`src/rtl/mips_ctrl_pkg.sv`:
```
// Shared definitions for the MIPS multicycle control unit: FSM states,
// opcode constants, datapath select encodings and the control-vector type.
package mips_ctrl_pkg;

  typedef enum logic [3:0] {
    S_FETCH,
    S_DECODE,
    S_MEMADR,
    S_MEMRD,
    S_MEMWB,
    S_MEMWR,
    S_EXEC,
    S_ALUWB,
    S_BRANCH,
    S_JUMP,
    S_IMMEX,
    S_IMMWB,
    S_TRAP
  } state_e;

  // Supported opcodes (IR[31:26])
  localparam logic [5:0] OP_RTYPE = 6'h00;
  localparam logic [5:0] OP_J     = 6'h02;
  localparam logic [5:0] OP_BEQ   = 6'h04;
  localparam logic [5:0] OP_BNE   = 6'h05;
  localparam logic [5:0] OP_ADDI  = 6'h08;
  localparam logic [5:0] OP_SLTI  = 6'h0A;
  localparam logic [5:0] OP_ANDI  = 6'h0C;
  localparam logic [5:0] OP_ORI   = 6'h0D;
  localparam logic [5:0] OP_LUI   = 6'h0F;
  localparam logic [5:0] OP_LW    = 6'h23;
  localparam logic [5:0] OP_SW    = 6'h2B;

  // PC source select
  localparam logic [1:0] PC_SRC_ALU    = 2'b00;
  localparam logic [1:0] PC_SRC_ALUOUT = 2'b01;
  localparam logic [1:0] PC_SRC_JUMP   = 2'b10;

  // ALU B-operand select
  localparam logic [1:0] SRCB_RT      = 2'b00;
  localparam logic [1:0] SRCB_FOUR    = 2'b01;
  localparam logic [1:0] SRCB_IMM     = 2'b10;
  localparam logic [1:0] SRCB_IMM_SH2 = 2'b11;

  // ALU operation class
  localparam logic [1:0] ALU_ADD   = 2'b00;
  localparam logic [1:0] ALU_SUB   = 2'b01;
  localparam logic [1:0] ALU_FUNCT = 2'b10;
  localparam logic [1:0] ALU_IMM   = 2'b11;

  // Immediate extension mode
  localparam logic [1:0] EXT_SIGN = 2'b00;
  localparam logic [1:0] EXT_ZERO = 2'b01;
  localparam logic [1:0] EXT_LUI  = 2'b10;

  // Complete set of datapath controls driven by the FSM
  typedef struct packed {
    logic       mem_req;
    logic       mem_we;
    logic       iord;
    logic       ir_write;
    logic       pc_write;
    logic [1:0] pc_src;
    logic       reg_write;
    logic       reg_dst;
    logic       mem_to_reg;
    logic       alu_src_a;
    logic [1:0] alu_src_b;
    logic [1:0] alu_op;
    logic [1:0] ext_mode;
    logic       illegal;
  } ctrl_t;

  // State reached from DECODE for a given opcode
  function automatic state_e dispatch_state(input logic [5:0] op);
    case (op)
      OP_LW, OP_SW:                             return S_MEMADR;
      OP_RTYPE:                                 return S_EXEC;
      OP_BEQ, OP_BNE:                           return S_BRANCH;
      OP_J:                                     return S_JUMP;
      OP_ADDI, OP_SLTI, OP_ANDI, OP_ORI, OP_LUI: return S_IMMEX;
      default:                                  return S_TRAP;
    endcase
  endfunction

  // Logical immediates zero-extend, lui shifts, arithmetic sign-extends
  function automatic logic [1:0] imm_ext_mode(input logic [5:0] op);
    case (op)
      OP_ANDI, OP_ORI: return EXT_ZERO;
      OP_LUI:          return EXT_LUI;
      default:         return EXT_SIGN;
    endcase
  endfunction

endpackage

```
`src/rtl/mips_ctrl_outdec.sv`:
```
// Combinational decoder from FSM state and latched opcode to the raw
// control vector. Write strobes that depend on the memory handshake or the
// branch condition are produced unqualified here; the top gates them.
module mips_ctrl_outdec
  import mips_ctrl_pkg::*;
(
  input  state_e      state_i,
  input  logic [5:0]  op_i,
  output ctrl_t       ctrl_o
);

  // Per-state control vector, everything inactive unless the state sets it
  always_comb begin
    // NOTE: the all-zero default ahead of the case keeps every field assigned on every path, so no latch is inferred.
    ctrl_o = '0;
    unique case (state_i)
      S_FETCH: begin
        ctrl_o.mem_req   = 1'b1;
        ctrl_o.alu_src_b = SRCB_FOUR;
        ctrl_o.alu_op    = ALU_ADD;
        ctrl_o.pc_src    = PC_SRC_ALU;
        ctrl_o.ir_write  = 1'b1;
        ctrl_o.pc_write  = 1'b1;
      end
      S_DECODE: begin
        ctrl_o.alu_src_b = SRCB_IMM_SH2;
        ctrl_o.ext_mode  = EXT_SIGN;
        ctrl_o.alu_op    = ALU_ADD;
      end
      S_MEMADR: begin
        ctrl_o.alu_src_a = 1'b1;
        ctrl_o.alu_src_b = SRCB_IMM;
        ctrl_o.ext_mode  = EXT_SIGN;
        ctrl_o.alu_op    = ALU_ADD;
      end
      S_MEMRD: begin
        ctrl_o.mem_req = 1'b1;
        ctrl_o.iord    = 1'b1;
      end
      S_MEMWB: begin
        ctrl_o.reg_write  = 1'b1;
        ctrl_o.mem_to_reg = 1'b1;
      end
      S_MEMWR: begin
        ctrl_o.mem_req = 1'b1;
        ctrl_o.mem_we  = 1'b1;
        ctrl_o.iord    = 1'b1;
      end
      S_EXEC: begin
        ctrl_o.alu_src_a = 1'b1;
        ctrl_o.alu_src_b = SRCB_RT;
        ctrl_o.alu_op    = ALU_FUNCT;
      end
      S_ALUWB: begin
        ctrl_o.reg_write = 1'b1;
        ctrl_o.reg_dst   = 1'b1;
      end
      S_BRANCH: begin
        ctrl_o.alu_src_a = 1'b1;
        ctrl_o.alu_src_b = SRCB_RT;
        ctrl_o.alu_op    = ALU_SUB;
        ctrl_o.pc_src    = PC_SRC_ALUOUT;
        ctrl_o.pc_write  = 1'b1;
      end
      S_JUMP: begin
        ctrl_o.pc_write = 1'b1;
        ctrl_o.pc_src   = PC_SRC_JUMP;
      end
      S_IMMEX: begin
        ctrl_o.alu_src_a = 1'b1;
        ctrl_o.alu_src_b = SRCB_IMM;
        ctrl_o.alu_op    = ALU_IMM;
        ctrl_o.ext_mode  = imm_ext_mode(op_i);
      end
      S_IMMWB: begin
        ctrl_o.reg_write = 1'b1;
      end
      S_TRAP: begin
        ctrl_o.illegal = 1'b1;
      end
      default: ctrl_o = '0;
    endcase
  end

endmodule

```
`src/rtl/mips_multicycle_ctrl.sv`:
```
// Multicycle control FSM for the MIPS simple core. Holds the state, the
// opcode latched in DECODE and the retired-instruction counter, and
// qualifies handshake/branch strobes on top of the decoded control vector.
module mips_multicycle_ctrl
  import mips_ctrl_pkg::*;
#(
  parameter int unsigned CNT_W = 32
) (
  input  logic             clk,
  input  logic             rst_n,
  input  logic [5:0]       opcode,
  input  logic [5:0]       funct,
  input  logic             alu_zero,
  input  logic             mem_ready,
  output logic             mem_req,
  output logic             mem_we,
  output logic             iord,
  output logic             ir_write,
  output logic             pc_write,
  output logic [1:0]       pc_src,
  output logic             reg_write,
  output logic             reg_dst,
  output logic             mem_to_reg,
  output logic             alu_src_a,
  output logic [1:0]       alu_src_b,
  output logic [1:0]       alu_op,
  output logic [1:0]       ext_mode,
  output logic             illegal,
  output logic [CNT_W-1:0] retired
);

  state_e           state_q, state_d;
  logic [5:0]       op_q, op_d;
  logic [CNT_W-1:0] retired_q, retired_d;
  logic             retire;
  logic             take_branch;
  ctrl_t            ctrl_raw;
  ctrl_t            ctrl;

  // funct is decoded by the ALU control, not here
  logic unused_funct;
  assign unused_funct = ^funct;

  mips_ctrl_outdec u_outdec (
    .state_i (state_q),
    .op_i    (op_q),
    .ctrl_o  (ctrl_raw)
  );

  // Next state, opcode latch and retire pulse
  always_comb begin
    state_d = state_q;
    op_d    = op_q;
    retire  = 1'b0;
    unique case (state_q)
      S_FETCH:  if (mem_ready) state_d = S_DECODE;
      S_DECODE: begin
        op_d    = opcode;
        state_d = dispatch_state(opcode);
      end
      S_MEMADR: state_d = (op_q == OP_SW) ? S_MEMWR : S_MEMRD;
      S_MEMRD:  if (mem_ready) state_d = S_MEMWB;
      S_MEMWR: begin
        if (mem_ready) begin
          retire  = 1'b1;
          state_d = S_FETCH;
        end
      end
      S_EXEC:   state_d = S_ALUWB;
      S_IMMEX:  state_d = S_IMMWB;
      S_MEMWB, S_ALUWB, S_BRANCH, S_JUMP, S_IMMWB: begin
        retire  = 1'b1;
        state_d = S_FETCH;
      end
      S_TRAP:   state_d = S_TRAP;
      default:  state_d = S_FETCH;
    endcase
    retired_d = retired_q + CNT_W'(retire);
  end

  // State, opcode and counter registers with synchronous reset
  always_ff @(posedge clk) begin
    // NOTE: sequential state uses non-blocking assignments so every register samples pre-edge values.
    if (!rst_n) begin
      state_q   <= S_FETCH;
      op_q      <= '0;
      retired_q <= '0;
    end else begin
      state_q   <= state_d;
      op_q      <= op_d;
      retired_q <= retired_d;
    end
  end

  // Gate handshake- and condition-dependent strobes; reset silences all
  always_comb begin
    take_branch = ((op_q == OP_BEQ) &  alu_zero) |
                  ((op_q == OP_BNE) & ~alu_zero);
    ctrl = ctrl_raw;
    if (state_q == S_FETCH) begin
      ctrl.ir_write = ctrl_raw.ir_write & mem_ready;
      ctrl.pc_write = ctrl_raw.pc_write & mem_ready;
    end
    if (state_q == S_BRANCH) begin
      ctrl.pc_write = ctrl_raw.pc_write & take_branch;
    end
    if (!rst_n) begin
      ctrl = '0;
    end
  end

  assign mem_req    = ctrl.mem_req;
  assign mem_we     = ctrl.mem_we;
  assign iord       = ctrl.iord;
  assign ir_write   = ctrl.ir_write;
  assign pc_write   = ctrl.pc_write;
  assign pc_src     = ctrl.pc_src;
  assign reg_write  = ctrl.reg_write;
  assign reg_dst    = ctrl.reg_dst;
  assign mem_to_reg = ctrl.mem_to_reg;
  assign alu_src_a  = ctrl.alu_src_a;
  assign alu_src_b  = ctrl.alu_src_b;
  assign alu_op     = ctrl.alu_op;
  assign ext_mode   = ctrl.ext_mode;
  assign illegal    = ctrl.illegal;
  assign retired    = retired_q;

endmodule
```
`config.mk`:
```
export PLATFORM = asap7
export DESIGN_NAME = mips_multicycle_ctrl
export DESIGN_NICKNAME = d
export VERILOG_FILES = /design/src/rtl/mips_ctrl_pkg.sv /design/src/rtl/mips_ctrl_outdec.sv /design/src/rtl/mips_multicycle_ctrl.sv
export SDC_FILE = /design/constraint.sdc
export NUM_CORES = 1
export LEC_CHECK = 0
export BUFFER_PORTS_ARGS = -buffer_cell BUFx2_ASAP7_75t_R
export CORE_MARGIN = 0.75
export CORE_UTILIZATION = 57
export CORNER = BC
export CTS_CLUSTER_SIZE = 20
export DETAILED_ROUTE_END_ITERATION = 10
export PLACE_DENSITY = 0.8
export SYNTH_ARGS = -nofsm -noshare
export SYNTH_HDL_FRONTEND = slang
export SYNTH_SLANG_ARGS = --single-unit
```
`constraint.sdc`:
```
# times in ps, capacitances in fF
create_clock -name clk -period 280 [get_ports clk]
set_input_delay 56 -clock clk [delete_from_list [all_inputs] [get_ports clk]]
set_output_delay 56 -clock clk [all_outputs]
set_load 2 [all_outputs]
```
==> flow_metrics.py, run 1 <==
metrics = {
    "synthesis": {
        "yosysUniqueCellTypes": 36,
        "synth-seq-area-share": 0.273,
        "synthArstFlopShare": 0,
        "syn_area_sq_um": 44.9,
        "ys.flop_type": "DFFHQNx1",
        "synth-compound-area-share": 0.209,
        "yosysTopAreaCellShare": 0.273,
        "synth_fp_nets": 406,
        "synthAdderAreaFrac": 0.00585,
        "yosysTopAreaCell": "DFFHQNx1",
        "ys_ff_latch": 42,
        "synth_comb_area_leader": "simple AND/OR/NAND/NOR gates",
        "synth-simple-area-share": 0.391,
        "synth_xor_area_frac": 0.0179,
        "yosysWarnings": 1,
        "syn_inst": 390,
        "syn_area_per_cell_sq_um": 0.115,
        "ys_top_cells_by_area": "DFFHQNx1, OR3x1, INVx1",
    },
    "routing": {
        "drt-wirelength-per-cell_microns": 1.82,
        "drt_iter0_drc": 99,
        "drt_pass1_iterations": 4,
        "vias": 3763,
        "drc": 0,
        "drt_wl_total_microns": 915,
        "postRouteAntennaNets": 0,
        "drt-vias-per-instance": 7.48,
    },
    "floorplan": {
        "ioPinCount": 66,
        "die_w_microns": 10.4,
        "start_util": 0.587,
        "fp-row-count": 32,
        "fp.dieH_microns": 10.4,
        "die-area_sq_um": 108,
        "core_sq_um": 76.5,
    },
    "clock_tree": {
        "cts_root_buf": "BUFx2",
        "cts_buffers": 5,
        "tritoncts": "done",
        "h-tree-depth": 2,
        "clk_latency_ps": 41,
        "clock_path_buffers": 2,
        "clkSinkCount": 42,
        "path_clk_slew_ps": 29,
        "cts_hold_buf": 0,
    },
    "cells_and_area": {
        "fin_util": 0.659,
        "regArea_sq_um": 12.3,
        "multi_input_area_sq_um": 28.0,
        "antenna_cells": 0,
        "stdcell_area_sq_um": 50.4,
        "drive_above_1_share": 0.369,
        "area_growth_pct": 12.3,
        "fill_cells": 451,
        "final_nets": 454,
    },
    "global_route": {
        "grt_usage": 0.103,
        "globalRouteOverflowTotal": 0,
        "grt_first_pass_wirelength_mm": 1.49,
        "grt_start_max_net_pins": 68,
        "first_global_vias": 3267,
    },
    "sta": {
        "layout_setup_ws_ps": 5.44,
        "tightestPinTransition_ps": 86.5,
        "finalHoldViolCount": 0,
        "rsz0062_at_grt": "no",
        "skew_ps": 3.87,
        "fmax_mhz": 3640,
        "finalMaxSlewViolations": 0,
        "hold_slack_ps": 37.1,
        "setup_viol": 0,
        "period_minus_slack_ps": 275,
        "finalCritPeriodShare": 0.981,
        "relSlewSlack": 0.730,
        "tns_ps": 0,
    },
    "min_path": {
        "min_path_type": "in -> reg",
    },
    "placed_design": {
        "gp_congestion": 0.586,
        "hpwlAfterDp_microns": 685,
        "post-place-ws_ps": 45.8,
        "placed_cell_area_sq_um": 49.6,
        "port_buffers": 59,
    },
    "run_status": {
        "status": "complete, no violations",
    },
    "pwr": {
        "p_leak_nw": 32.0,
        "vdd_drop_max_mv": 4.19,
        "powerDensity_mw_per_mm2": 16700,
    },
    "worst_setup_path": {
        "critPathRequiredTime_ps": 224,
        "crit_fanout": 14,
        "worst-setup-path-type": "reg -> out",
        "cp-start-kind": "register",
        "cp-end-kind": "output pin",
        "cp_data_arrival_time_ps": 219,
    },
    "job": {
        "maxCapViolCount": 0,
    },
}
what timing repair did:
action / 4_1_cts / 5_1_grt
hold endpoints to repair: 0 / 0
setup buffers: 0 / 0
setup endpoints to repair: 0 / 2
gates resized for setup: 0 / 1
path summary, 6_finish.rpt:
path / from / endpoint / slack [ps] / cells after the start
max: state_q[0] / ext_mode[0] / 5 / 5
min: opcode[4] / op_q[4] / 37 / 2
min reg2reg: retired[1] / retired[1] / 53 / 2
max reg2reg: state_q[2] / retired[14] / 62 / 6
synthesized netlist by cell type, drive strengths merged, types with 16 or more instances:
master,instances
INV,53
DFFHQN,42
OA21,19
BUF,27
AND2,23
AND5,16
NOR2,18
AO21,20
OR3,29
NAND2,21
OR4,17
AND3,25
registers in the layout, indices dropped and copies added, names as in the netlist:
| name | cells |
|---|---|
| state_q | 4 |
| op_q | 6 |
| retired | 32 |
stage by stage:
step / cells / power, mW
2_1_floorplan: 390 / 0.655
3_3_place_gp: 495 / 0.706
3_5_place_dp: 495 / 0.708
4_1_cts: 503 / 0.837
5_1_grt: 503 / 0.862
6_report: 503 / 0.839
logic make-up (layout without fill, tap and decap cells):
| logic type | after synthesis | count (layout) |
|---|---|---|
| AND/OR/NAND/NOR | 185 | 185 |
| buffers and inverters | 80 | 129 |
| AO/OA/AOI/OAI | 76 | 76 |
| flip-flops | 42 | 42 |
| XOR/XNOR | 5 | 5 |
| adder cells (fa/ha/maj) | 2 | 2 |
final cells by class:
| class | count | share of cell area |
|---|---|---|
| Multi-Input combinational cell | 268 | 0.556 |
| Timing Repair Buffer | 68 | 0.102 |
| Inverter | 53 | 0.0463 |
| Clock buffer | 8 | 0.0156 |
| Tap cell | 64 | 0.0370 |
| Sequential cell | 42 | 0.243 |
where the power goes:
part	internal (mW)	leakage [nW]	switching [mW]	total [mW]
Clock	0.0615	0.576	0.0758	0.137
Sequential	0.275	6.94	0.0306	0.306
Combinational	0.187	24.5	0.209	0.396
Total	0.524	32.0	0.315	0.839
routing by layer:
layer  wire, microns  up-vias  track usage
M1                 -     1484            -
M2               372     1998        0.251
M3               428      246        0.197
M4                92       35       0.0264
M5                22        0       0.0244
M6                 0        0            0
M7                 0        -            0
placed cells by master, fill, tap and decap left out:
| master | netlist | final |
|---|---|---|
| AND2x2 | 23 | 23 |
| AND3x1 | 25 | 25 |
| AND4x1 | 11 | 11 |
| AND5x1 | 16 | 16 |
| AO211x2 | 1 | 1 |
| AO21x1 | 20 | 20 |
| AO221x1 | 2 | 2 |
| AO22x1 | 1 | 1 |
| AO31x2 | 3 | 3 |
| AO32x1 | 4 | 4 |
| AOI211x1 | 2 | 2 |
| AOI21x1 | 2 | 2 |
| BUFx12 | 0 | 1 |
| BUFx2 | 20 | 65 |
| BUFx3 | 3 | 8 |
| BUFx4f | 0 | 1 |
| BUFx6f | 4 | 1 |
| DFFHQNx1 | 42 | 41 |
| DFFHQNx2 | 0 | 1 |
| INVx1 | 52 | 52 |
| INVx2 | 1 | 1 |
| MAJx2 | 2 | 2 |
| NAND2x1 | 21 | 21 |
| NAND3x1 | 2 | 2 |
| NOR2x1 | 18 | 18 |
| NOR3x1 | 2 | 2 |
| OA211x2 | 9 | 9 |
| OA21x2 | 19 | 19 |
| OA221x2 | 1 | 1 |
| OA22x2 | 2 | 2 |
| OA31x2 | 5 | 5 |
| OAI21x1 | 4 | 4 |
| OAI22x1 | 1 | 1 |
| OR2x2 | 14 | 14 |
| OR3x1 | 29 | 29 |
| OR4x1 | 17 | 17 |
| OR5x1 | 7 | 7 |
| XNOR2x2 | 4 | 4 |
| XOR2x2 | 1 | 1 |
worst max-delay path, stage by stage, from the launching register on:
cell and delay, ps:
DFFHQNx2 57, BUFx3 29, AND3x1 24, AND5x1 33, AND2x2 17, BUFx2 15
(Power assumes the default switching activity.)
==> run 2: changes to the inputs <==
- CTS_BUF_LIST: default -> BUFx8_ASAP7_75t_R BUFx16f_ASAP7_75t_R
==> flow_metrics.py, run 2 (synthesis gave the netlist of run 1 again) <==
metrics = {
    "worst_setup_path": {
        "crit_path_cell_trace": "BUFx3 > AND3x1 > AND5x1 > AND2x2 > BUFx2",
        "cp-start-kind": "register",
        "worst-setup-path-type": "reg -> out",
        "crit_fanout": 14,
        "slowest_delay_ps": 57,
        "critPathRequiredTime_ps": 224,
        "crit_slowest_cell": "DFFHQNx1",
        "cp-end-kind": "output pin",
        "cp_data_arrival_time_ps": 218,
    },
    "sta": {
        "rsz0062_at_grt": "no",
        "tns_ps": 0,
        "setup_viol": 0,
        "hold_slack_ps": 42.8,
        "finalHoldViolCount": 0,
        "skew_ps": 1.80,
        "fmax_mhz": 3650,
        "finalCritPeriodShare": 0.978,
        "finalMaxSlewViolations": 0,
        "tightestPinTransition_ps": 86.7,
        "period_minus_slack_ps": 274,
        "relSlewSlack": 0.729,
    },
    "clock_tree": {
        "clock_path_buffers": 2,
        "tritoncts": "done",
        "h-tree-depth": 2,
        "cts_root_buf": "BUFx8",
        "clkSinkCount": 42,
        "cts_buffers": 5,
        "cts_setup_buffers": 0,
        "path_clk_slew_ps": 12,
        "cts_hold_buf": 0,
        "clk_latency_ps": 36,
        "ctsResizeCount": 0,
    },
    "pwr": {
        "p_leak_nw": 32.4,
        "vdd_drop_max_mv": 4.25,
        "powerDensity_mw_per_mm2": 17400,
    },
    "routing": {
        "drt_pass1_iterations": 4,
        "vias": 3742,
        "wl_m2_microns": 373,
        "wl_m3_microns": 427,
        "drt_wl_total_microns": 909,
        "postRouteAntennaNets": 0,
        "wl_m4_microns": 85,
        "drt-wirelength-per-cell_microns": 1.81,
        "drc": 0,
        "top_layer": "M5",
        "drt-vias-per-instance": 7.44,
        "drt_iter0_drc": 112,
    },
    "cells_and_area": {
        "drive_above_1_share": 0.364,
        "largest_reg_flops": 32,
        "final_nets": 454,
        "layout_commonest_cell": "BUFx2",
        "fill_cells": 443,
        "final_cell_mix": "BUFx2, INVx1, DFFHQNx1",
        "regArea_sq_um": 12.2,
        "multi_input_area_sq_um": 28.0,
        "antenna_cells": 0,
        "area_growth_pct": 13.1,
    },
    "floorplan": {
        "ioPinCount": 66,
        "die_w_microns": 10.4,
        "fp.dieH_microns": 10.4,
        "start_util": 0.587,
        "die-area_sq_um": 108,
        "fp-row-count": 32,
        "core_sq_um": 76.5,
    },
    "job": {
        "maxCapViolCount": 0,
    },
    "global_route": {
        "first_global_vias": 3269,
        "grt_usage": 0.102,
        "globalRouteOverflowTotal": 0,
        "grt_first_pass_wirelength_mm": 1.49,
        "grt_start_max_net_pins": 68,
    },
    "min_path": {
        "min_path_type": "in -> reg",
    },
    "placed_design": {
        "hpwlAfterDp_microns": 685,
        "gp_congestion": 0.586,
        "port_buffers": 59,
    },
    "run_status": {
        "status": "complete, no violations",
    },
}
run 2: cell types whose count changed in the layout (fill, tap and decap cells not counted), sizes merged:
| cell | before | now |
|---|---|---|
| BUF | 76 | 74 |
| INV | 53 | 55 |
run 2: cell type report:
type,count,area share
inverter,53,0.0460
clock inverter,2,0.00201
clock buffer,6,0.0207
tap,64,0.0368
timing repair buffer,68,0.101
sequential,42,0.241
multi-input combinational,268,0.552
run 2: stage by stage:
stage / worst slack, ps / area (sq um) / utilization / cells / total power [mW]
global route: 1.59 / 50.7 / 0.663 / 503 / 0.904
detailed placement: 45.8 / 49.6 / 0.648 / 495 / 0.708
finish: 6.24 / 50.7 / 0.663 / 503 / 0.881
global placement: 46.1 / 49.6 / 0.648 / 495 / 0.706
floorplan: 53.2 / 44.9 / - / 390 / 0.655
CTS: 8.04 / 50.7 / 0.663 / 503 / 0.880
run 2: metal layers:
layer  global-route usage  vias to the layer above
M7                      0                        -
M6                      0                        0
M5                 0.0233                        0
M4                 0.0253                       37
M3                  0.196                      232
M2                  0.253                     1989
M1                      -                     1484
run 2: power breakdown:
part / internal (mW) / switching, mW / leakage (nW)
registers: 0.277 / 0.0306 / 6.90
logic: 0.187 / 0.209 / 24.5
clock network: 0.0989 / 0.0782 / 0.962
run 2: critical path: cells and delay by family (launching register included):
kind	cells	cell delay [ps]
buf+inv	2	46
flops	1	57
simple gates	3	74
run 2: worst paths after layout:
kind / start / endpoint / slack, ps / cells after the start
setup / recovery: state_q[0] / ext_mode[0] / 6 / 5
hold / removal: opcode[4] / op_q[4] / 43 / 2
setup reg to reg: state_q[0] / retired[14] / 64 / 6
hold reg to reg: retired[1] / retired[1] / 52 / 2
==> run 3: changes to the inputs <==
--- a/constraint.sdc
+++ b/constraint.sdc
@@ -4,2 +4,2 @@
 set_output_delay 56 -clock clk [all_outputs]
-set_load 2 [all_outputs]
+set_load 1 [all_outputs]
==> flow_metrics.py, run 3 (synthesis gave the netlist of run 1 again) <==
metrics = {
    "run_status": {
        "status": "complete, no violations",
    },
    "clock_tree": {
        "cts_hold_buf": 0,
        "cts_buffers": 5,
        "cts_setup_buffers": 0,
        "cts_root_buf": "BUFx8",
        "h-tree-depth": 2,
        "clkSinkCount": 42,
        "clock_path_buffers": 2,
        "clk_latency_ps": 37,
        "path_clk_slew_ps": 12,
        "tritoncts": "done",
        "ctsResizeCount": 0,
    },
    "pwr": {
        "p_leak_nw": 32.1,
        "vdd_drop_max_mv": 4.35,
        "powerDensity_mw_per_mm2": 17200,
        "p_total_uw": 866,
    },
    "floorplan": {
        "fp-row-count": 32,
        "core_sq_um": 76.5,
        "die-area_sq_um": 108,
        "die_w_microns": 10.4,
        "start_util": 0.587,
        "fp.dieH_microns": 10.4,
        "ioPinCount": 66,
    },
    "min_path": {
        "min_path_type": "in -> reg",
    },
    "cells_and_area": {
        "drive_above_1_share": 0.362,
        "largest_reg_flops": 32,
        "area_growth_pct": 12.5,
        "final_cell_mix": "BUFx2, INVx1, DFFHQNx1",
        "layout_commonest_cell": "BUFx2",
        "final_nets": 453,
        "antenna_cells": 0,
    },
    "sta": {
        "hold_slack_ps": 43.1,
        "skew_ps": 2.24,
        "rsz0062_at_grt": "no",
        "finalCritPeriodShare": 0.970,
        "tightestPinTransition_ps": 85.7,
        "finalMaxSlewViolations": 0,
        "fmax_mhz": 3680,
        "setup_viol": 0,
        "period_minus_slack_ps": 272,
        "finalHoldViolCount": 0,
        "tns_ps": 0,
        "relSlewSlack": 0.732,
    },
    "global_route": {
        "grt_usage": 0.106,
        "first_global_vias": 3545,
        "grt_start_max_net_pins": 31,
        "grt_first_pass_wirelength_mm": 1.55,
        "globalRouteOverflowTotal": 0,
    },
    "placed_design": {
        "port_buffers": 59,
        "gp_congestion": 0.578,
        "hpwlAfterDp_microns": 707,
    },
    "routing": {
        "top_layer": "M5",
        "wl_m2_microns": 379,
        "drt_pass1_iterations": 4,
        "drt-vias-per-instance": 7.50,
        "drt-wirelength-per-cell_microns": 1.90,
        "drc": 0,
        "wl_m4_microns": 91,
        "wl_m3_microns": 454,
        "drt_iter0_drc": 73,
        "drt_wl_total_microns": 950,
        "postRouteAntennaNets": 0,
        "vias": 3751,
    },
    "worst_setup_path": {
        "critPathRequiredTime_ps": 224,
        "cp-end-kind": "output pin",
        "cp_data_arrival_time_ps": 216,
        "worst-setup-path-type": "reg -> out",
        "crit_fanout": 14,
        "rrSetupSlack_ps": 56,
        "cp-start-kind": "register",
    },
    "job": {
        "maxCapViolCount": 0,
    },
}
run 3: path summary, 6_finish.rpt:
kind,startpoint,endpoint,depth (start not counted)
worst max-delay path,state_q[0],ext_mode[0],5
worst min-delay path,opcode[4],op_q[4],2
worst max register to register,retired[2],retired[20],5
worst min register to register,retired[1],retired[1],2
run 3: final cells by class:
cell class	instances	area, sq um
clock buffer	6	1.05
multi-input combinational	268	28.0
inverter	53	2.33
tap	64	1.87
sequential	42	12.2
timing repair buffer	67	5.00
fill	439	26.0
run 3: worst max-delay path, stage by stage, from the launching register on:
cell and delay (ps):
DFFHQNx1 58, BUFx3 32, AND3x1 24, AND5x1 33, AND2x2 17, BUFx2 13
run 3: where the power goes:
| group | internal, mW | leakage, nW | switching, mW | total (mW) |
|---|---|---|---|---|
| Sequential | 0.277 | 6.90 | 0.0311 | 0.308 |
| Clock | 0.0970 | 0.913 | 0.0735 | 0.171 |
| Combinational | 0.187 | 24.3 | 0.201 | 0.388 |
| Total | 0.561 | 32.1 | 0.306 | 0.866 |
run 3: routing by layer:
metal / GRT usage / vias to the layer above
M6: 0 / 0
M5: 0.0229 / 0
M4: 0.0298 / 36
M1: - / 1480
M2: 0.251 / 2000
M3: 0.210 / 235
M7: 0 / -
run 3: through the flow:
step	std cells	utilization	cell area [sq um]	setup WS (ps)
2_1_floorplan	390	-	44.9	58.6
3_3_place_gp	494	0.646	49.4	47.7
3_5_place_dp	494	0.646	49.4	47.3
4_1_cts	500	0.660	50.5	9.50
5_1_grt	500	0.660	50.5	3.01
6_report	500	0.660	50.5	8.37
